### src/rtl/insn_fetch_pkg.sv
// Shared definitions for the instruction fetch block and the CPU top that hosts it.
// Holds the FSM encoding and the default program depth and NOP word.
package insn_fetch_pkg;
  localparam int         DEPTH_DEFAULT = 16;
  localparam int         INSN_W        = 6;
  localparam logic [5:0] NOP_DEFAULT   = 6'b000000;

  typedef enum logic [1:0] {
    ST_IDLE = 2'd0,
    ST_BOOT = 2'd1,
    ST_RUN  = 2'd2,
    ST_HALT = 2'd3
  } state_t;
endpackage

### src/rtl/insn_fetch_mem.sv
// Program store: DEPTH x W register array with one synchronous write port and
// one combinational read port. Contents are deliberately not reset.
module insn_mem #(
  parameter  int DEPTH = 16,
  parameter  int W     = 6,
  localparam int AW    = $clog2(DEPTH)
) (
  input  logic          clk,
  input  logic          we,
  input  logic [AW-1:0] waddr,
  input  logic [W-1:0]  wdata,
  input  logic [AW-1:0] raddr,
  output logic [W-1:0]  rdata
);
  logic [W-1:0] mem [DEPTH];

  always_ff @(posedge clk) begin
    if (we) mem[waddr] <= wdata;
  end

  assign rdata = mem[raddr];
endmodule

### src/rtl/insn_fetch.sv
// Loads a short program through a valid/ready port, then holds the CPU in reset
// for one BOOT cycle and serves instructions combinationally from the CPU's pc.
module insn_fetch
  import insn_fetch_pkg::*;
#(
  parameter  int         DEPTH    = DEPTH_DEFAULT,
  parameter  logic [5:0] NOP_INSN = NOP_DEFAULT,
  localparam int         AW       = $clog2(DEPTH),
  localparam int         LW       = AW + 1
) (
  input  logic          clk,
  input  logic          rst,
  input  logic          load_valid,
  input  logic [5:0]    load_data,
  output logic          load_ready,
  input  logic          start,
  input  logic          clear,
  input  logic [7:0]    pc,
  output logic [5:0]    insn,
  output logic          cpu_rst,
  output logic [LW-1:0] prog_len,
  output logic          halted,
  output state_t        fsm_state
);
  // Handshake: a word transfers on any rising edge where load_valid && load_ready;
  // load_ready never depends on load_valid, and a transfer in a rst cycle is dropped.
  state_t        state_q, state_d;
  logic [LW-1:0] len_q, len_d;
  logic          accept, in_range, we;
  logic [5:0]    rd;

  assign load_ready = (state_q == ST_IDLE) && (len_q != LW'(DEPTH)) && !clear;
  assign accept     = load_valid && load_ready;
  assign we         = accept && !rst;
  // Full-width compare so pc values above the array never alias into it.
  assign in_range   = 32'(pc) < 32'(len_q);

  insn_mem #(.DEPTH(DEPTH), .W(6)) u_mem (
    .clk   (clk),
    .we    (we),
    .waddr (len_q[AW-1:0]),
    .wdata (load_data),
    .raddr (pc[AW-1:0]),
    .rdata (rd)
  );

  always_comb begin
    state_d = state_q;
    len_d   = len_q;
    if (accept) len_d = len_q + LW'(1);
    case (state_q)
      ST_IDLE: begin
        if (clear) len_d = '0;
        else if (start && ((len_q != '0) || accept)) state_d = ST_BOOT;
      end
      ST_BOOT: state_d = ST_RUN;
      ST_RUN:  if (!in_range) state_d = ST_HALT;
      ST_HALT: begin
        if (clear) begin
          state_d = ST_IDLE;
          len_d   = '0;
        end else if (start) begin
          state_d = ST_BOOT;
        end
      end
      default: state_d = ST_IDLE;
    endcase
  end

  always_ff @(posedge clk) begin
    if (rst) begin
      state_q <= ST_IDLE;
      len_q   <= '0;
    end else begin
      state_q <= state_d;
      len_q   <= len_d;
    end
  end

  assign cpu_rst   = (state_q == ST_IDLE) || (state_q == ST_BOOT);
  assign halted    = (state_q == ST_HALT);
  assign insn      = ((state_q == ST_RUN) && in_range) ? rd : NOP_INSN;
  assign prog_len  = len_q;
  assign fsm_state = state_q;
endmodule
### config.mk
export PLATFORM = asap7
export DESIGN_NAME = insn_fetch
export DESIGN_NICKNAME = d
export VERILOG_FILES = /design/src/rtl/insn_fetch_pkg.sv /design/src/rtl/insn_fetch_mem.sv /design/src/rtl/insn_fetch.sv
export SDC_FILE = /design/constraint.sdc
export NUM_CORES = 1
export LEC_CHECK = 0
export BUFFER_PORTS_ARGS = -buffer_cell BUFx2_ASAP7_75t_R
export CAP_MARGIN = 20
export CORE_ASPECT_RATIO = 2
export CORE_MARGIN = 1.5
export CORE_UTILIZATION = 60
export CORNER = TC
export CTS_CLUSTER_SIZE = 10
export DETAILED_ROUTE_END_ITERATION = 8
export GPL_ROUTABILITY_DRIVEN = 0
export PLACE_DENSITY_LB_ADDON = 0.2
export SKIP_LAST_GASP = 1
export SLEW_MARGIN = 20
export SYNTH_ARGS = -nofsm -noshare
export SYNTH_HDL_FRONTEND = slang
export SYNTH_SLANG_ARGS = --single-unit
### constraint.sdc
# times in ps, capacitances in fF
create_clock -name clk -period 481 [get_ports clk]
set_input_delay 96.2 -clock clk [delete_from_list [all_inputs] [get_ports clk]]
set_output_delay 96.2 -clock clk [all_outputs]
set_load 0.5 [all_outputs]
==> impl_metrics.json, run 1 <==
{
  "status": "finished clean",
  "ant_nets": 0,
  "syn_inst": 588,
  "htreeDepth": 3,
  "fmax_ghz": 2.30,
  "crit_chain": "AO22x1 -> OA211x2 -> AOI211x1 -> OA21x2 -> BUFx2",
  "grt_pass1_wl_mm": 2.32,
  "vias_per_cell": 7.19,
  "post_cts_resized": 0,
  "synthXorXnorAreaFrac_pct": 0.425,
  "root_buffer": "BUFx4",
  "synthTopCellsByArea": "DFFHQNx1 40%, NAND2x1 19%, OA21x2 14%, OA211x2 4.5%, BUFx6f 2.7%",
  "hp-start": "u_mem.mem[9][1]",
  "skew_ps": 5.09,
  "yosys.area_share.adder_pct": 0.348,
  "reg2reg_from": "fsm_state[1]",
  "ff2ff_setup_slack_ps": 124,
  "hold_path_class": "reg -> reg",
  "clkSlewWorstSetupHoldPaths_ps": 32,
  "fp.dieArea_um2": 206,
  "via_count": 5131,
  "routed_wl_mm": 1.46,
  "start_util_pct": 61.2,
  "grt_max_degree": 31,
  "num_antenna_cells": 0,
  "hold_viol_final": 0,
  "wl_per_cell_um": 2.04,
  "clock_latency_ps": 67,
  "grt_pass1_vias": 4707,
  "critPathMaxFanout": 10,
  "num_io_pins": 35,
  "finalMaxSlewViolations": 0,
  "drt_iter0_drc": 113,
  "max_slew.worst_pin.slew_ps": 142,
  "whs_endpoint": "u_mem.mem[9][1]",
  "power_leakage_nw": 72.6,
  "fin_nets": 612,
  "synth_comb_area_leader": "simple AND/OR/NAND/NOR gates",
  "rsz0062_at_grt": "no",
  "postCtsSetupRepairBufs": 0,
  "vdd_drop_max_mv": 2.72,
  "ys_seq_area_share_pct": 39.8,
  "drv_cap": 0,
  "setup_viol": 0,
  "synth_top_cell_by_area": "DFFHQNx1",
  "io_buffer_count": 34,
  "timing.rr.end": "u_mem.mem[2][2]",
  "drive_gt1_share_pct": 37.6,
  "slew_headroom_pct": 55.5,
  "fin_area_um2": 79.9,
  "syn_nets": 607,
  "synth_top_area_share_pct": 39.8,
  "dr.pass1.iters": 4,
  "p_total_mw": 0.522,
  "cts_hold_buf": 0,
  "synth-seq-cells": 103,
  "finalNonFillerCells": 714,
  "cpPeakStageDelay_ps": 88,
  "place_inst": 698,
  "grt_usage_pct": 8.58,
  "fin_crit_sh_pct": 90.5,
  "layout_common_cells": "161 x NAND2x1, 107 x OA21x2, 103 x DFFHQNx1, 40 x INVx1, 35 x BUFx2",
  "yosysWarnings": 1,
  "synth-simple-area-share_pct": 26.2,
  "clock_path_buffers": 2,
  "min_period_ps": 435,
  "avgSynthCellArea_um2": 0.128,
  "die_width_um": 10.9,
  "core_area_um2": 123,
  "syn2layout_area_growth_pct": 5.81,
  "crit_slowest_cell": "DFFHQNx1",
  "postPlaceCellArea_um2": 77.5,
  "layout_commonest_cell": "NAND2x1",
  "cp.arrival_ps": 339,
  "critPathLaunchType": "register",
  "cts_sinks": 103,
  "grt.overflow.total": 0,
  "whs_ps": 51.2,
  "synth_area_um2": 75.5,
  "fillers": 646,
  "synth_compound_area_share_pct": 25.1,
  "yosysUniqueCellTypes": 29,
  "end_kind": "output pin",
  "placementRows": 58,
  "setup_tns_ps": 0,
  "fp.dieH_um": 18.9,
  "cts_tree": "built",
  "power_density_mw_per_mm2": 6530,
  "cts_inserted_buffers": 9,
  "multi_input_area_um2": 39.3,
  "r2r_cells": 5,
  "route.detailed.drc": 0,
  "cp.required_ps": 385,
  "hpwl_mm": 1.07,
  "holdPathStages": 1,
  "ff_latch_area_um2": 30.0,
  "path_class": "reg -> out"
}
==> worst max-delay path, delay by kind of cell (launching register included) <==
family / cells / cell delay [ps]
AO/OA/AOI/OAI: 4 / 161
flip-flops: 1 / 88
buffers and inverters: 1 / 19
==> registers in the layout (all words and copies together) (netlist names) <==
signal,cells
fsm_state,2
prog_len,5
u_mem.mem,96
==> synth_stat cells <==
cell type  count
INVx1         40
OA222x2        1
AO22x1         1
AO21x1        12
AND4x1         1
OR4x1          7
AND2x2         8
OR5x1          6
AND3x1         5
BUFx2         24
XOR2x2         1
OR2x2         12
BUFx6f        14
OR3x1         14
DFFHQNx1     103
AOI21x1        1
AOI211x1       2
OAI21x1       14
OA211x2       29
NOR3x1         1
XNOR2x2        1
NOR2x1         3
NAND2x1      161
OA21x2       107
NAND2x2        1
BUFx3          7
MAJx2          2
AO33x2         8
AND5x1         2
==> worst max path at each step <==
stage | from | to
after CTS | prog_len[3] | insn[2]
after global placement | pc[2] | insn[2]
after detailed placement | pc[2] | insn[2]
after global routing | fsm_state[0] | insn[2]
final | prog_len[3] | insn[2]
after floorplan | pc[0] | insn[0]
==> per-layer routing <==
layer  wire (um)  global-route usage [%]  up-vias
M1             -                       -     1988
M2           492                    16.5     2817
M3           834                    20.1      268
M4            80                    1.71       58
M5            49                    2.76        0
M6             0                       0        0
M7             0                       0        -
==> layout make-up <==
class | count | area share (%)
clock buffer | 12 | 2.34
clock inverter | 4 | 0.712
inverter | 40 | 2.19
multi-input combinational | 400 | 49.2
sequential | 103 | 37.6
tap | 116 | 4.23
timing repair buffer | 39 | 3.72
==> power by group <==
part           switching, mW  internal (mW)
logic                 0.0309         0.0373
registers             0.0118          0.270
clock network         0.0898         0.0818
==> cells by family (layout without fill, tap and decap cells) <==
group                      count (synthesis)  count (layout)
and+or+nand+nor                          221             221
AOI/OAI and AO/OA                        175             175
DFF                                      103             103
buffers and inverters                     85              95
adders and majority gates                  2               2
xor gates and xnor gates                   2               2
==> per-stage QoR <==
step                util, %  setup WS (ps)
global route           64.7           34.6
floorplan                 -            114
detailed placement     62.7           63.2
global placement       62.7           66.9
finish                 64.7           45.8
CTS                    64.7           49.5
No activity file was read; power rests on OpenSTA's default activity.
==> run 2: changes to the inputs <==
Settings changed: CORE_ASPECT_RATIO 2 to 1.4.
==> run 2 against run 1 <==
- fmax is 0.96% higher
- via count is 3.7% lower
- utilization is 0.40 points higher
- sequential power hardly changed
- flip-flop and latch count stayed put
- first-iteration DRC count is 12% lower
- critical path depth stayed put
- final cell count is 2.8% lower
- non-clock buffer count stayed put
- power is 6.5% higher
- clock-buffer cell count is 4 higher
- wire length is 4.4% lower
- largest cell class unchanged
- highest routed layer unchanged
==> impl_metrics.json, run 2 (synthesis results as in run 1) <==
{
  "wl_m4_um": 73,
  "setup_tns_ps": 0,
  "clock_path_buffers": 2,
  "fillers": 678,
  "min_period_ps": 431,
  "critPathMaxFanout": 10,
  "fin_nets": 612,
  "postPlaceCellArea_um2": 76.9,
  "finalMaxSlewViolations": 0,
  "num_antenna_cells": 0,
  "status": "finished clean",
  "route.detailed.drc": 0,
  "whs_endpoint": "u_mem.mem[9][3]",
  "drive_gt1_share_pct": 37.6,
  "crit_chain": "AO22x1 -> OA211x2 -> AOI211x1 -> OA21x2 -> BUFx2",
  "placementRows": 48,
  "postCtsSetupRepairBufs": 0,
  "io_buffer_count": 34,
  "hold_path_class": "reg -> reg",
  "vias_per_cell": 7.12,
  "r2r_cells": 5,
  "grt_pass1_vias": 4585,
  "cts_hold_buf": 0,
  "slew_headroom_pct": 56.5,
  "crit_slowest_cell": "DFFHQNx1",
  "multi_input_area_um2": 39.3,
  "vdd_drop_max_mv": 2.92,
  "start_util_pct": 61.7,
  "fp.dieH_um": 16.3,
  "fp.dieArea_um2": 203,
  "cts_inserted_buffers": 9,
  "post_cts_resized": 0,
  "grt.overflow.total": 0,
  "rsz0062_at_grt": "no",
  "grt_pass1_wl_mm": 2.23,
  "core_area_um2": 122,
  "wl_m2_um": 532,
  "ff_latch_area_um2": 30.0,
  "crit_buf_inv": 1,
  "max_slew.worst_pin.slew_ps": 139,
  "drt_iter0_drc": 100,
  "wl_per_cell_um": 2.01,
  "fin_area_um2": 79.8,
  "ant_nets": 0,
  "drv_cap": 0,
  "top_register": "u_mem.mem",
  "critPathTopFamily": "compound AO/OA/AOI/OAI gates",
  "skew_ps": 5.15,
  "grt_usage_pct": 8.55,
  "clock_latency_ps": 67,
  "cpPeakStageDelay_ps": 87,
  "die_width_um": 12.5,
  "timing.rr.end": "u_mem.mem[6][2]",
  "hpwl_um": 974,
  "dr.pass1.iters": 2,
  "grt_max_degree": 32,
  "reg2reg_from": "fsm_state[1]",
  "holdPathStages": 1,
  "end_kind": "output pin",
  "fin_crit_sh_pct": 89.6,
  "ff2ff_setup_slack_ps": 127,
  "power_density_mw_per_mm2": 6970,
  "fmax_ghz": 2.32,
  "power_leakage_nw": 73.7,
  "cp.required_ps": 385,
  "hp-start": "u_mem.mem[9][3]",
  "clkSlewWorstSetupHoldPaths_ps": 31,
  "htreeDepth": 3,
  "num_io_pins": 35,
  "hold_viol_final": 0,
  "routed_wl_mm": 1.39,
  "cts_sinks": 103,
  "layout_common_cells": "161 x NAND2x1, 107 x OA21x2, 103 x DFFHQNx1, 40 x INVx1, 34 x BUFx2",
  "cts_tree": "built",
  "layout_commonest_cell": "NAND2x1",
  "syn2layout_area_growth_pct": 5.62,
  "setup_viol": 0,
  "critPathLaunchType": "register",
  "cp.arrival_ps": 335,
  "m3_length_um": 744,
  "path_class": "reg -> out",
  "via_count": 4940,
  "largest_reg_flops": 96,
  "root_buffer": "BUFx4"
}
==> run 2: worst max-delay path by stage <==
stage                  from       to  cells after the start
4_1_cts        fsm_state[0]  insn[2]                      5
3_3_place_gp          pc[2]  insn[2]                      7
3_5_place_dp          pc[2]  insn[2]                      7
5_1_grt        fsm_state[0]  insn[2]                      5
6_report        prog_len[3]  insn[2]                      5
2_1_floorplan         pc[0]  insn[0]                      6
==> run 2: power breakdown <==
part           switching [mW]  internal (mW)  leakage [nW]
sequential             0.0116          0.270          22.3
combinational          0.0309         0.0373          47.3
clock                  0.0849          0.121          4.11
==> run 2: layer usage <==
metal,GRT usage (%),vias to the layer above,share of wire [%]
M7,0,-,0
M6,0,0,0
M5,2.57,0,3.2
M4,1.42,40,5.2
M3,18.6,202,53
M2,18.5,2710,38
M1,-,1988,-
==> run 2: area by class of cell <==
| type | count | share of cell area, % |
|---|---|---|
| Inverter | 40 | 2.19 |
| Multi-Input combinational cell | 400 | 49.3 |
| Timing Repair Buffer | 39 | 3.73 |
| Clock buffer | 16 | 3.60 |
| Tap cell | 96 | 3.51 |
| Sequential cell | 103 | 37.7 |
==> run 2: through the flow <==
step | worst slack (ps) | hold slack (ps) | utilization (%) | total power, mW | instances
after CTS | 49.2 | 50.0 | 65.1 | 0.557 | 694
final | 49.9 | 50.7 | 65.1 | 0.555 | 694
after floorplan | 114 | 49.7 | - | 0.351 | 588
after global placement | 69.9 | 51.2 | 62.8 | 0.360 | 678
after detailed placement | 66.8 | 51.8 | 62.8 | 0.360 | 678
after global routing | 38.7 | 48.5 | 65.1 | 0.568 | 694
==> run 3: changes to the inputs <==
Settings changed: GPL_TIMING_DRIVEN set to 0.
==> run 3 against run 2 <==
- critical endpoint is now insn[4]
- critical path type is now in -> out
- final cell count up 5.5%
- critical path depth grew 3
- highest routed layer unchanged
- sequential power about the same
- clock-buffer cell count fell by 2
- via count grew 6.6%
- non-clock buffer count rose by 38
- combinational power is 7.8% higher
- clock power is 18% lower
==> impl_metrics.json, run 3 (synthesis results as in run 1) <==
{
  "min_period_ps": 437,
  "pwr-share-clk_pct": 32.1,
  "pwr-share-seq_pct": 53.8,
  "crit_chain": "BUFx2 -> INVx1 -> BUFx2 -> OA211x2 -> OA21x2 -> AO21x1 -> OA21x2 -> BUFx2",
  "die_width_um": 12.5,
  "path_class": "in -> out",
  "power_leakage_nw": 80.5,
  "fp.dieArea_um2": 203,
  "power_density_mw_per_mm2": 6310,
  "dp_slack_ps": 46.8,
  "route.detailed.drc": 0,
  "grt_max_degree": 17,
  "switching_share_pct": 25.0,
  "syn2layout_area_growth_pct": 9.67,
  "ff2ff_setup_slack_ps": 169,
  "setup_viol": 0,
  "dr.pass1.iters": 4,
  "rsz0062_at_grt": "no",
  "hold_viol_final": 0,
  "cpPeakStageDelay_ps": 47,
  "switching_power_mw": 0.130,
  "placementRows": 48,
  "max_slew.worst_pin.slew_ps": 84.2,
  "critPathTopFamily": "buffers and inverters",
  "timing.critical_path.mode_cell": "BUFx2",
  "hold_path_class": "in -> reg",
  "layout_common_cells": "161 x NAND2x1, 107 x OA21x2, 103 x DFFHQNx1, 56 x BUFx2, 40 x INVx1",
  "drt_iter0_drc": 118,
  "combPwrFrac_pct": 14.1,
  "num_antenna_cells": 0,
  "postCtsSetupRepairBufs": 0,
  "crit_slowest_cell": "BUFx2",
  "io_buffer_count": 32,
  "hpwl_mm": 1.11,
  "wl_per_cell_um": 2.03,
  "fillers": 641,
  "cp.arrival_ps": 340,
  "grt_pass1_vias": 4851,
  "setup_tns_ps": 0,
  "clock_path_buffers": 2,
  "root_buffer": "BUFx4",
  "fin_crit_sh_pct": 90.8,
  "core_area_um2": 122,
  "skew_ps": 5.99,
  "ff_latch_area_um2": 30.0,
  "cts_hold_buf": 0,
  "grt_pass1_wl_mm": 2.37,
  "clock_latency_ps": 68,
  "cp.required_ps": 385,
  "largest_reg_flops": 96,
  "cts_inserted_buffers": 9,
  "status": "finished clean",
  "clkSlewWorstSetupHoldPaths_ps": 32,
  "end_kind": "output pin",
  "via_count": 5268,
  "critPathMaxFanout": 10,
  "cts_tree": "built",
  "cts_sinks": 103,
  "htreeDepth": 3,
  "fmax_ghz": 2.29,
  "crit_buf_inv": 4,
  "layout_commonest_cell": "NAND2x1",
  "grt.overflow.total": 0,
  "ant_nets": 0,
  "drv_cap": 0,
  "critPathLaunchType": "input pin",
  "final_core_util_pct": 67.6,
  "drive_gt1_share_pct": 41.4,
  "post_cts_resized": 0,
  "start_util_pct": 61.7,
  "internal-power_mw": 0.392,
  "vias_per_cell": 7.20,
  "finalMaxSlewViolations": 0,
  "multi_input_area_um2": 39.3,
  "whs_ps": 49.7,
  "fp.dieH_um": 16.3,
  "fin_ws_ps": 44.3,
  "fin_nets": 650,
  "routed_wl_mm": 1.49,
  "top_register": "u_mem.mem",
  "vdd_drop_max_mv": 2.45,
  "grt_usage_pct": 9.06,
  "slew_headroom_pct": 73.7,
  "num_io_pins": 35
}
## run 3: final cells by class
cell class / count / area share (%)
Multi-Input combinational cell: 400 / 47.5
Timing Repair Buffer: 32 / 2.82
Inverter: 40 / 2.11
Sequential cell: 103 / 36.3
Clock buffer: 14 / 2.41
Buffer: 45 / 5.32
Clock inverter: 2 / 0.211
Tap cell: 96 / 3.38
## run 3: per-layer routing
metal	routed length [um]	vias to the layer above	GRT usage, %
M1	-	2064	-
M2	545	2886	19.5
M3	791	271	19.7
M4	99	47	1.64
M5	52	0	2.75
M6	0	0	0
M7	0	-	0
## run 3: per-stage QoR
stage / std cells / cell area [um2] / total power, mW
floorplan: 588 / 75.5 / 0.351
global placement: 716 / 80.6 / 0.363
detailed placement: 716 / 80.6 / 0.365
CTS: 732 / 82.8 / 0.522
global route: 732 / 82.8 / 0.534
finish: 732 / 82.8 / 0.522
## run 3: worst paths after layout
check                        from                to  cells after the start
hold / removal              start      fsm_state[0]                      3
setup reg to reg     fsm_state[1]  u_mem.mem[13][4]                      8
hold reg to reg   u_mem.mem[9][4]   u_mem.mem[9][4]                      1
setup / recovery            pc[2]           insn[4]                      8
## run 3: worst reg2reg max path, stage by stage (launching register included)
cell      delay [ps]
DFFHQNx1          62
BUFx6f            27
NAND2x2           16
OR4x1             40
BUFx3             27
OR4x1             55
BUFx6f            31
NAND2x1           16
OA21x2            23
## run 3: power by group through the flow
stage	registers, mW	logic [mW]	clock network (mW)
final	0.281	0.0736	0.168
after global routing	0.282	0.0766	0.176
after CTS	0.281	0.0733	0.168
after detailed placement	0.291	0.0731	0
after global placement	0.291	0.0720	0
after floorplan	0.290	0.0610	0
